<file path="config.mk">
export PLATFORM = ihp-sg13g2
export DESIGN_NAME = cbt_rx_lane_aligner_flat
export DESIGN_NICKNAME = d
export VERILOG_FILES = /design/src/rtl/cbt_align_pkg.sv /design/src/rtl/cbt_rx_lane_aligner_if.sv /design/src/rtl/cbt_tap_window.sv /design/src/rtl/cbt_rx_lane_aligner.sv /design/src/flat_wrapper.sv
export SDC_FILE = /design/constraint.sdc
export NUM_CORES = 1
export LEC_CHECK = 0
export BUFFER_PORTS_ARGS = -buffer_cell sg13g2_buf_2
export CAP_MARGIN = 15
export CORE_MARGIN = 22
export CORE_UTILIZATION = 30
export CTS_CLUSTER_DIAMETER = 120
export DETAILED_ROUTE_END_ITERATION = 16
export GPL_TIMING_DRIVEN = 1
export PLACE_DENSITY_LB_ADDON = 0.08
export SYNTH_ARGS = -nofsm -noshare
export SYNTH_HDL_FRONTEND = slang
export SYNTH_SLANG_ARGS = --single-unit
</file>
<file path="constraint.sdc">
create_clock -name clkDivIn -period 3 [get_ports clkDivIn]
set_input_delay 0 -clock clkDivIn [delete_from_list [all_inputs] [get_ports clkDivIn]]
set_output_delay 0 -clock clkDivIn [all_outputs]
set_load 0.02 [all_outputs]
</file>
<file path="src/rtl/cbt_align_pkg.sv">
// Shared constants, FSM state encoding and idle-pattern helper for the CBT receive lane aligner.
package cbt_align_pkg;

    localparam int kDevW        = 8;
    localparam logic [kDevW-1:0] kPattern = 8'b1111_0000;
    localparam int kInitWait    = 64;
    localparam int kSettle      = 16;
    localparam int kCheckCycles = 256;
    localparam int kMinWindow   = 4;

    localparam int kTapNum = 32;
    localparam int kTapW   = $clog2(kTapNum);
    localparam int kLenW   = $clog2(kTapNum + 1);
    localparam int kSlipW  = $clog2(kDevW);

    // One counter serves init wait, settle and check; sized for the longest of the three.
    localparam int kCntMax = (kCheckCycles > kInitWait)
                           ? ((kCheckCycles > kSettle) ? kCheckCycles : kSettle)
                           : ((kInitWait > kSettle) ? kInitWait : kSettle);
    localparam int kCntW   = $clog2(kCntMax);

    typedef enum logic [3:0] {
        S_WAIT,
        S_LOAD,
        S_SETTLE,
        S_CHECK,
        S_NEXT,
        S_CALC,
        S_LOAD_BEST,
        S_SLIP_SETTLE,
        S_SLIP_CHECK,
        S_SLIP,
        S_DONE,
        S_ERROR
    } state_t;

    function automatic logic is_pattern_rotation(input logic [kDevW-1:0] word);
        logic [kDevW-1:0] rot;
        logic             hit;
        rot = kPattern;
        hit = 1'b0;
        for (int i = 0; i < kDevW; i++) begin
            if (word == rot) hit = 1'b1;
            rot = {rot[kDevW-2:0], rot[kDevW-1]};
        end
        return hit;
    endfunction

endpackage

</file>
<file path="src/rtl/cbt_rx_lane_aligner_if.sv">
// Lane control and link status bundle of the aligner; debug taps present only with CBT_ALIGN_DEBUG_EN.
interface cbt_rx_lane_aligner_if;
    import cbt_align_pkg::*;

    logic                 restart;
    logic [kDevW-1:0]     dInFromLane;
    logic [kTapW-1:0]     tapIn;
    logic                 rstIDelay;
    logic                 enVtc;
    logic                 bitslip;
    logic                 initDone;
    logic                 initError;
    logic [kTapW-1:0]     bestTap;
`ifdef CBT_ALIGN_DEBUG_EN
    logic [kTapNum-1:0]   passMap;
    logic [kLenW-1:0]     windowLen;

    modport master (input restart, dInFromLane,
                    output tapIn, rstIDelay, enVtc, bitslip, initDone, initError, bestTap,
                    output passMap, windowLen);
    modport slave  (output restart, dInFromLane,
                    input tapIn, rstIDelay, enVtc, bitslip, initDone, initError, bestTap,
                    input passMap, windowLen);
`else
    modport master (input restart, dInFromLane,
                    output tapIn, rstIDelay, enVtc, bitslip, initDone, initError, bestTap);
    modport slave  (output restart, dInFromLane,
                    input tapIn, rstIDelay, enVtc, bitslip, initDone, initError, bestTap);
`endif

endinterface

</file>
<file path="src/rtl/cbt_tap_window.sv">
// Serial longest-run finder over the tap pass map: one bit per cycle, valid pulses after the last tap.
module cbt_tap_window
    import cbt_align_pkg::*;
(
    input  logic               clk,
    input  logic               rst_n,
    input  logic               start,
    input  logic [kTapNum-1:0] pass_map,
    output logic               valid,
    output logic [kTapW-1:0]   centre,
    output logic [kLenW-1:0]   len
);

    logic               busy;
    logic [kTapW-1:0]   idx;
    logic [kLenW-1:0]   run_len;
    logic [kTapW-1:0]   run_start;
    logic [kLenW-1:0]   best_len;
    logic [kTapW-1:0]   best_start;
    logic [kLenW-1:0]   ext_len;
    logic [kTapW-1:0]   ext_start;
    logic [kLenW-1:0]   half;

    always_comb begin
        ext_len   = run_len + 1'b1;
        ext_start = (run_len == '0) ? idx : run_start;
        half      = (best_len == '0) ? '0 : ((best_len - 1'b1) >> 1);
    end

    // Strictly-greater update keeps the earliest run on equal lengths.
    always_ff @(posedge clk or negedge rst_n) begin
        if (!rst_n) begin
            busy       <= 1'b0;
            valid      <= 1'b0;
            idx        <= '0;
            run_len    <= '0;
            run_start  <= '0;
            best_len   <= '0;
            best_start <= '0;
        end else begin
            valid <= 1'b0;
            if (start) begin
                busy       <= 1'b1;
                idx        <= '0;
                run_len    <= '0;
                run_start  <= '0;
                best_len   <= '0;
                best_start <= '0;
            end else if (busy) begin
                if (pass_map[idx]) begin
                    run_len   <= ext_len;
                    run_start <= ext_start;
                    if (ext_len > best_len) begin
                        best_len   <= ext_len;
                        best_start <= ext_start;
                    end
                end else begin
                    run_len <= '0;
                end
                if (idx == kTapW'(kTapNum - 1)) begin
                    busy  <= 1'b0;
                    valid <= 1'b1;
                end else begin
                    idx <= idx + 1'b1;
                end
            end
        end
    end

    assign len    = best_len;
    assign centre = best_start + half[kTapW-1:0];

endmodule

</file>
<file path="src/rtl/cbt_rx_lane_aligner.sv">
// Tap scan, eye centring and bitslip word alignment for the CDCM 8:1 receive lane.
// Optional debug outputs (passMap, windowLen) are enabled with CBT_ALIGN_DEBUG_EN.
module cbt_rx_lane_aligner
    import cbt_align_pkg::*;
(
    input  logic                          clkDivIn,
    input  logic                          ioResetN,
    cbt_rx_lane_aligner_if.master         align
);

    state_t              state, state_d;
    logic [kCntW-1:0]    cnt, cnt_d;
    logic [kTapW-1:0]    tap, tap_d;
    logic [kTapW-1:0]    best, best_d;
    logic [kSlipW-1:0]   slip_cnt, slip_cnt_d;
    logic [kDevW-1:0]    ref_word, ref_word_d;
    logic                tap_pass, tap_pass_d;
    logic [kTapNum-1:0]  pass_map, pass_map_d;

    logic                win_start;
    logic                win_valid;
    logic [kTapW-1:0]    win_centre;
    logic [kLenW-1:0]    win_len;

    cbt_tap_window u_window (
        .clk      (clkDivIn),
        .rst_n    (ioResetN),
        .start    (win_start),
        .pass_map (pass_map),
        .valid    (win_valid),
        .centre   (win_centre),
        .len      (win_len)
    );

    // NOTE: clocked state uses non-blocking assignments so every register sees pre-edge values.
    // NOTE: pass_map is a flop vector rather than RAM, so it can take the asynchronous reset.
    always_ff @(posedge clkDivIn or negedge ioResetN) begin
        if (!ioResetN) begin
            state    <= S_WAIT;
            cnt      <= '0;
            tap      <= '0;
            best     <= '0;
            slip_cnt <= '0;
            ref_word <= '0;
            tap_pass <= 1'b0;
            pass_map <= '0;
        end else begin
            state    <= state_d;
            cnt      <= cnt_d;
            tap      <= tap_d;
            best     <= best_d;
            slip_cnt <= slip_cnt_d;
            ref_word <= ref_word_d;
            tap_pass <= tap_pass_d;
            pass_map <= pass_map_d;
        end
    end

    // NOTE: every signal written here gets a default first, so no path can infer a latch.
    always_comb begin
        state_d    = state;
        cnt_d      = cnt;
        tap_d      = tap;
        best_d     = best;
        slip_cnt_d = slip_cnt;
        ref_word_d = ref_word;
        tap_pass_d = tap_pass;
        pass_map_d = pass_map;
        win_start  = 1'b0;

        unique case (state)
            S_WAIT: begin
                if (cnt == kCntW'(kInitWait - 1)) begin
                    state_d = S_LOAD;
                    cnt_d   = '0;
                    tap_d   = '0;
                end else begin
                    cnt_d = cnt + 1'b1;
                end
            end
            S_LOAD: begin
                state_d = S_SETTLE;
                cnt_d   = '0;
            end
            S_SETTLE, S_SLIP_SETTLE: begin
                if (cnt == kCntW'(kSettle - 1)) begin
                    state_d = (state == S_SETTLE) ? S_CHECK : S_SLIP_CHECK;
                    cnt_d   = '0;
                end else begin
                    cnt_d = cnt + 1'b1;
                end
            end
            S_CHECK: begin
                cnt_d = cnt + 1'b1;
                if (cnt == '0) begin
                    ref_word_d = align.dInFromLane;
                    if (!is_pattern_rotation(align.dInFromLane)) begin
                        tap_pass_d = 1'b0;
                        state_d    = S_NEXT;
                        cnt_d      = '0;
                    end
                end else if (align.dInFromLane != ref_word) begin
                    tap_pass_d = 1'b0;
                    state_d    = S_NEXT;
                    cnt_d      = '0;
                end else if (cnt == kCntW'(kCheckCycles - 1)) begin
                    tap_pass_d = 1'b1;
                    state_d    = S_NEXT;
                    cnt_d      = '0;
                end
            end
            S_NEXT: begin
                pass_map_d[tap] = tap_pass;
                if (tap == kTapW'(kTapNum - 1)) begin
                    state_d   = S_CALC;
                    win_start = 1'b1;
                end else begin
                    tap_d   = tap + 1'b1;
                    state_d = S_LOAD;
                end
            end
            S_CALC: begin
                if (win_valid) begin
                    if (win_len >= kLenW'(kMinWindow)) begin
                        state_d    = S_LOAD_BEST;
                        tap_d      = win_centre;
                        best_d     = win_centre;
                        slip_cnt_d = '0;
                    end else begin
                        state_d = S_ERROR;
                    end
                end
            end
            S_LOAD_BEST: begin
                state_d = S_SLIP_SETTLE;
                cnt_d   = '0;
            end
            S_SLIP_CHECK: begin
                if (align.dInFromLane == kPattern) begin
                    state_d = S_DONE;
                end else if (slip_cnt == kSlipW'(kDevW - 1)) begin
                    state_d = S_ERROR;
                end else begin
                    state_d = S_SLIP;
                end
            end
            S_SLIP: begin
                slip_cnt_d = slip_cnt + 1'b1;
                state_d    = S_SLIP_SETTLE;
                cnt_d      = '0;
            end
            S_DONE, S_ERROR: begin
                if (align.restart) begin
                    state_d    = S_WAIT;
                    cnt_d      = '0;
                    slip_cnt_d = '0;
                    tap_pass_d = 1'b0;
                    pass_map_d = '0;
                end
            end
            default: state_d = S_WAIT;
        endcase
    end

    // Strobes and flags decode straight from state, so reset forces them to idle at once.
    assign align.tapIn     = tap;
    assign align.bestTap   = best;
    assign align.rstIDelay = (state == S_LOAD) || (state == S_LOAD_BEST);
    assign align.bitslip   = (state == S_SLIP);
    assign align.enVtc     = state inside {S_WAIT, S_DONE, S_ERROR};
    assign align.initDone  = (state == S_DONE);
    assign align.initError = (state == S_ERROR);
`ifdef CBT_ALIGN_DEBUG_EN
    assign align.passMap   = pass_map;
    assign align.windowLen = win_len;
`endif

endmodule

</file>
<file path="src/flat_wrapper.sv">
// flat-port wrapper written by rule: the top's interface ports become plain ports
module cbt_rx_lane_aligner_flat import cbt_align_pkg::*;
  (clkDivIn, ioResetN, align_restart, align_dInFromLane, align_tapIn, align_rstIDelay, align_enVtc, align_bitslip, align_initDone, align_initError, align_bestTap);
  cbt_rx_lane_aligner_if align_i ();
  input  logic clkDivIn;
  input  logic ioResetN;
  input wire logic [$bits(align_i.restart)-1:0] align_restart;
  input wire logic [$bits(align_i.dInFromLane)-1:0] align_dInFromLane;
  output wire logic [$bits(align_i.tapIn)-1:0] align_tapIn;
  output wire logic [$bits(align_i.rstIDelay)-1:0] align_rstIDelay;
  output wire logic [$bits(align_i.enVtc)-1:0] align_enVtc;
  output wire logic [$bits(align_i.bitslip)-1:0] align_bitslip;
  output wire logic [$bits(align_i.initDone)-1:0] align_initDone;
  output wire logic [$bits(align_i.initError)-1:0] align_initError;
  output wire logic [$bits(align_i.bestTap)-1:0] align_bestTap;
  assign align_i.restart = align_restart;
  assign align_i.dInFromLane = align_dInFromLane;
  assign align_tapIn = align_i.tapIn;
  assign align_rstIDelay = align_i.rstIDelay;
  assign align_enVtc = align_i.enVtc;
  assign align_bitslip = align_i.bitslip;
  assign align_initDone = align_i.initDone;
  assign align_initError = align_i.initError;
  assign align_bestTap = align_i.bestTap;
  cbt_rx_lane_aligner u_core (.clkDivIn(clkDivIn), .ioResetN(ioResetN), .align(align_i));
endmodule
</file>
==> results of run 1 <==
[path summary, 6_finish.rpt]
| check | startpoint | to | slack (ns) | cells after the start |
|---|---|---|---|---|
| hold / removal | u_core.align.bestTap[3] | u_core.align.bestTap[3] | 0.29 | 2 |
| setup / recovery | u_core.u_window.idx[0] | u_core.u_window.best_start[1] | 1.00 | 8 |
| min in group asynchronous | ioResetN | u_core.pass_map[20] | 0.30 | 2 |
| hold reg to reg | u_core.align.bestTap[3] | u_core.align.bestTap[3] | 0.29 | 2 |
| setup reg to reg | u_core.u_window.idx[0] | u_core.u_window.best_start[1] | 1.00 | 8 |
| max in group asynchronous | ioResetN | u_core.state[3] | 1.92 | 5 |
[layer usage]
layer / wire length [um] / part of all wire (%)
Metal2: 12060 / 52
Metal3: 10500 / 46
Metal4: 511 / 2.2
Metal5: 0 / 0
[worst max-delay path, stage by stage (launching register included)]
cell and delay (ns):
dfrbpq_1 0.24, buf_1 0.30, mux4_1 0.32, mux4_1 0.19, nor2b_1 0.12, nor3_2 0.12, o21ai_1 0.12, buf_1 0.25
mux2_1 0.21
[layout by cell type, fill, tap and decap left out]
master / n
o21ai_1: 107
dfrbpq_1: 95
nor2_1: 68
a21oi_1: 63
buf_1: 55
nand2_1: 45
mux2_1: 32
nor2b_1: 27
inv_1: 27
buf_2: 25
nand3_1: 24
nand2b_1: 24
and2_1: 21
xnor2_1: 20
nor3_1: 19
buf_16: 16
or2_1: 11
a221oi_1: 11
dlygate4sd3_1: 10
a22oi_1: 9
mux4_1: 8
a21o_1: 7
nand3b_1: 6
nor4_1: 6
nor4_2: 5
nand4_1: 5
xor2_1: 5
and4_1: 4
and3_1: 3
or3_1: 3
and3_2: 2
nor3_2: 2
nor2b_2: 1
or4_1: 1
buf_8: 1
[registers in the layout, summed over array words and instances, names as in the netlist]
| register | count |
|---|---|
| u_core.slip_cnt | 3 |
| u_core.state | 4 |
| u_core.u_window.valid | 1 |
| u_core.u_window.run_start | 5 |
| u_core.u_window.run_len | 6 |
| u_core.u_window.len | 6 |
| u_core.u_window.best_start | 5 |
| u_core.u_window.idx | 5 |
| u_core.pass_map | 32 |
| u_core.tap_pass | 1 |
| u_core.u_window.busy | 1 |
| u_core.align.bestTap | 5 |
| u_core.cnt | 8 |
| u_core.ref_word | 8 |
| u_core.align.tapIn | 5 |
[report_power, final]
| group | internal, mW | switching [mW] |
|---|---|---|
| Sequential | 2.14 | 0.175 |
| Combinational | 0.391 | 0.531 |
| Clock | 0.799 | 0.391 |
[per-stage QoR]
step	hold WS, ns	worst slack, ns
floorplan	0.09701	1.591
global placement	0.2433	1.064
detailed placement	0.2369	0.9685
CTS	0.2865	0.9531
global route	0.2882	0.8316
finish	0.2865	1.002
[final cells by class]
cell class	instances	area, sq um	share of cell area (%)
flip-flops and latches	95	4654	38.90
repair buffers	90	789.3	6.597
multi-input cells	539	5625	47.01
clock inverters	1	5.443	0.04550
clock buffers	17	749.3	6.263
inverters	26	141.5	1.183
[cells by family (layout without fill, tap and decap cells)]
logic type,after synthesis,after routing,synth area share [%]
buffers and inverters,94,134,6.948
multiplexers,40,40,8.016
AO/OA/AOI/OAI,197,197,17.10
XOR/XNOR,25,25,3.285
AND/OR/NAND/NOR,277,277,22.52
flip-flops,95,95,42.13
[repair_timing]
item	in CTS	in global routing
hold buffers	10	0
setup buffers	0	0
hold endpoints to repair	10	0
gates resized for setup	0	0
==> metrics.txt, run 1 <==
status finished with violations; failing checks max-fanout violations; Rel. slew slack 81.02%; Top Ports 26; Yosys top cell area share 42.13%; first-pass GRT wire length 36.84 mm; Total Power 4.429 mW; clock-pin slew on the worst setup and hold paths 0.03 ns; Seq/Total Area, Yosys 42.13%; largest area contributor in the netlist dfrbpq_1; Lkg Pwr 1573 nW; HPWL after DPL 17.87 mm; Metal4 usage in global routing 0%; Synth area leaders dfrbpq_1 42%, o21ai_1 8.8%, mux2_1 5.3%; final net count 780; crit path time final 1.998 ns; Metal3 usage 9.314%; total grt overflow 0; largest net degree at the start of global routing 17; H-tree depth 4; starting DRC count in detailed routing 217; Max Fclk 500.5 MHz; PwrDens 370.2 nW/um^2; final setup fails 0; fin crit share 66.60%; Worst EP required 3.18 ns; CTS buffer count 17; CTS sink cnt 95; worst-path fanout max 8; DR vias/cell 6.839; Die ar. 55,640 sq um; synthesized instance count 728; maximum vdd ir drop 5.445 mV; final hold vios 0; placed instance area 11,050 sq um; Routed WL per cell 30.04 um; Initial DRT Pass Iterations 4; drt total wl 23.07 mm; max-fanout violation count 1; initial core utilization 30.52%; crit path kind flop to flop; CTS tree done; Final Util 33.05%; Worst-Margin Slew 0.4760 ns; Metal2 track demand over resource 14.21%; Layout fillers 2,381; crit path DAT 2.18 ns; Clock Path Buffers 2; vias in the first global route 5,508; Mapped Area 11,050 sq um; fin area 11,960 sq um; dpl cells 740; setup TNS 0 ns; Post-synth top cells 107 x o21ai_1, 95 x dfrbpq_1, 68 x nor2_1, 63 x a21oi_1, 45 x nand2_1; syn_nets 739; Final GP Congestion 0.4762; ant diodes 0; dominant synthesized flop cell dfrbpq_1; Core Box Area 36,200 sq um; port buffer count 25; crit end category flop; initial antenna violation count 0; unrepaired setup endpoints after global routing false; share of cells above drive strength 1 6.771%; TAP cells 0; Synth-to-Final Area Change 8.312%; Clk Latency, worst-skew pair 0.30 ns; GRT busiest layer Metal2; num rows 50; residual DRC count 0; most frequent cell after synthesis o21ai_1; Mean Syn Cell Area 15.17 sq um; maxcap violations 0; Yosys Warn Count 1; final non-filler cell total 768; Min-Delay Path Class flop to flop; register bit total from synthesis 95; all-layer global routing usage 5.750%; Final Max Slew Viols 0; Worst setup SP type flop; Die W 235.9 um; Root Driver buf_8; clk_skew 0.004322 ns; synth unique cells 34; total number of vias 5,252; Die H 235.9 um; Final ANT Viol Nets 0
Note: power is estimated with default switching activity, not from simulation.
==> run 2, diff against run 1 <==
==> constraint.sdc (replaced) <==
create_clock -name clkDivIn -period 1.8 [get_ports clkDivIn]
set_input_delay 0 -clock clkDivIn [delete_from_list [all_inputs] [get_ports clkDivIn]]
set_output_delay 0 -clock clkDivIn [all_outputs]
set_load 0.02 [all_outputs]
==> run 2 against run 1 <==
The run still ends with max-fanout violations unresolved; critical path depth did not move; final area rose by 1.6%; register-to-register slack got worse by 0.89 ns; worst setup slack got worse by 0.89 ns; final cell count rose by 2.7%; hold slack got worse by 0.23 ns; maximum frequency rose by 19%; first-iteration DRC count fell by 13%; non-clock buffer count rose by 21; global-route usage rose by 0.079 points; total power rose by 67%; sequential cell count did not move.
==> metrics.txt, run 2 (same netlist as run 1, synthesis figures left out) <==
Register Area 4654 sq um (unchanged); TAP cells 0 (unchanged); Final Max Slew Viols 0 (unchanged); total grt overflow 0 (unchanged); clk_skew 0.002225 ns (-0.002097 ns); Initial DRT Pass Iterations 4 (unchanged); largest net degree at the start of global routing 17 (unchanged); crit-path cells buf_4, mux4_1, mux4_1, nor2b_1, nor3_2, o21ai_1, buf_2, mux2_1; vias in the first global route 5,539 (+0.56%); Max Fclk 593.4 MHz (+19%); num rows 50 (unchanged); fin area 12,150 sq um (+1.6%); Final ANT Viol Nets 0 (unchanged); most common cell after layout, fill and taps aside o21ai_1; Final GP Congestion 0.4794 (+0.67%); Endpoint, Worst Hold u_core.state[3]; Die W 235.9 um (unchanged); crit path kind flop to flop; initial core utilization 30.52% (unchanged); status finished with violations; dpl cells 762 (+3.0%); hold path depth 4 (+2); Worst-Margin Slew 0.3604 ns (-0.1156 ns); ant diodes 0 (unchanged); Worst path max stage delay 0.26 ns (-0.06 ns); Worst R2R Setup Slack 0.11 ns (-0.89 ns); WL Metal2 12.47 mm (+3.4%); starting DRC count in detailed routing 189 (-13%); crit end category flop; Min-Delay Path Class primary input to flop; H-tree depth 4 (unchanged); Final Util 33.57% (+0.52 points); PnR worst setup slack 0.1147 ns (-0.8873 ns); PwrDens 608.8 nW/um^2 (+64%); final setup fails 0 (unchanged); worst-path fanout max 8 (unchanged); placed instance area 11,240 sq um (+1.8%); total number of vias 5,300 (+0.91%); Lkg Pwr 1556 nW (-1.1%); max reg flops 32 (unchanged); commonest cells after routing, fill and taps aside 107 x o21ai_1, 95 x dfrbpq_1, 71 x buf_1; port buffer count 25 (unchanged); crit path DAT 1.86 ns (-0.32 ns); Top Ports 26 (unchanged); Clock Path Buffers 2 (unchanged); Worst setup SP type flop; Metal3 wire length 10.66 mm (+1.5%); crit path time final 1.685 ns (-0.3127 ns); max-fanout violation count 1 (unchanged); Rel. slew slack 85.62% (+4.6 points); Clk Latency, worst-skew pair 0.30 ns (about the same); Layout fillers 2,404 (+0.97%); cell at the slowest stage of the critical path mux4_1; hold_ws 0.05639 ns (-0.2301 ns); clock-pin slew on the worst setup and hold paths 0.03 ns (about the same); final net count 801 (+2.7%); Worst EP required 1.98 ns (-1.20 ns); first-pass GRT wire length 37.09 mm (+0.70%); CTS sink cnt 95 (unchanged); share of cells above drive strength 1 7.478% (+0.71 points); Setup WS pre-CTS 0.1222 ns (-0.8463 ns); Multi-input gate area 5632 sq um (+0.13%); Die ar. 55,640 sq um (unchanged); reg-to-reg startpoint u_core.u_window.idx[0]; fin crit share 93.63% (+27 points); worst hold path startpoint align_restart; Die H 235.9 um (unchanged); maxcap violations 0 (unchanged); all-layer global routing usage 5.828% (+0.079 points); Core Box Area 36,200 sq um (unchanged); Routed Metal4 length 336 um (-34%); initial antenna violation count 0 (unchanged); FF-to-FF End u_core.u_window.best_start[0]; Root Driver buf_8; CTS buffer count 17 (unchanged); failing checks max-fanout violations; Total Power 7.398 mW (+67%); Synth-to-Final Area Change 10.00%; residual DRC count 0 (unchanged); unrepaired setup endpoints after global routing false; Routed WL per cell 29.78 um (-0.88%); crit-path most repeated cell mux4_1; setup TNS 0 ns (unchanged); Regs by FF count u_core.pass_map x32, u_core.cnt x8, u_core.ref_word x8; HPWL after DPL 18.58 mm (+3.9%); drt total wl 23.49 mm (+1.8%); final non-filler cell total 789 (+2.7%); maximum vdd ir drop 6.903 mV (+27%); R2R cell count 8 (unchanged); DR vias/cell 6.717 (-1.8%); final hold vios 0 (unchanged); largest register by flop count u_core.pass_map; CTS tree done
[run 2: per-layer routing]
metal | global-route usage [%] | part of all wire (%) | vias to the layer above
Metal3 | 9.587 | 45 | 80
Metal2 | 14.21 | 53 | 2491
Metal4 | 0.007944 | 1.4 | 2
Metal5 | 0 | 0.11 | -
Metal1 | - | - | 2727
[run 2: cell type report]
class | count | area share (%)
multi-input cells | 539 | 46.35
flip-flops and latches | 95 | 38.30
repair buffers | 111 | 7.974
clock buffers | 17 | 6.167
inverters | 26 | 1.165
clock inverters | 1 | 0.04480
[run 2: critical path: cells and delay by family, from the launching register on]
family,cells,cell delay [ns]
AO/OA/AOI/OAI,1,0.14
buffers and inverters,2,0.35
AND/OR/NAND/NOR,2,0.26
flip-flops,1,0.18
multiplexers,3,0.64
[run 2: power breakdown]
| group | total [mW] | switching (mW) | internal (mW) |
|---|---|---|---|
| sequential | 3.84 | 0.273 | 3.57 |
| combinational | 1.59 | 0.920 | 0.665 |
| clock | 1.97 | 0.641 | 1.33 |
[run 2: worst max path at each step]
stage	slack [ns]	start	cells past startpoint	to
after floorplan	0.39	u_core.u_window.idx[0]	9	u_core.u_window.len[1]
after global placement	0.18	u_core.u_window.idx[0]	8	u_core.u_window.best_start[4]
after detailed placement	0.12	u_core.u_window.idx[0]	8	u_core.u_window.best_start[2]
after CTS	0.11	u_core.u_window.idx[0]	8	u_core.u_window.len[0]
after global routing	0.006	u_core.u_window.idx[0]	8	u_core.u_window.len[1]
final	0.11	u_core.u_window.idx[0]	8	u_core.u_window.best_start[0]
[run 2: repair_timing]
action | 4_1_cts | 5_1_grt
hold buffers | 9 | 0
endpoints found under the setup margin | 0 | 1
gates resized for setup | 0 | 1
setup buffers | 0 | 0
endpoints found under the hold margin | 11 | 0
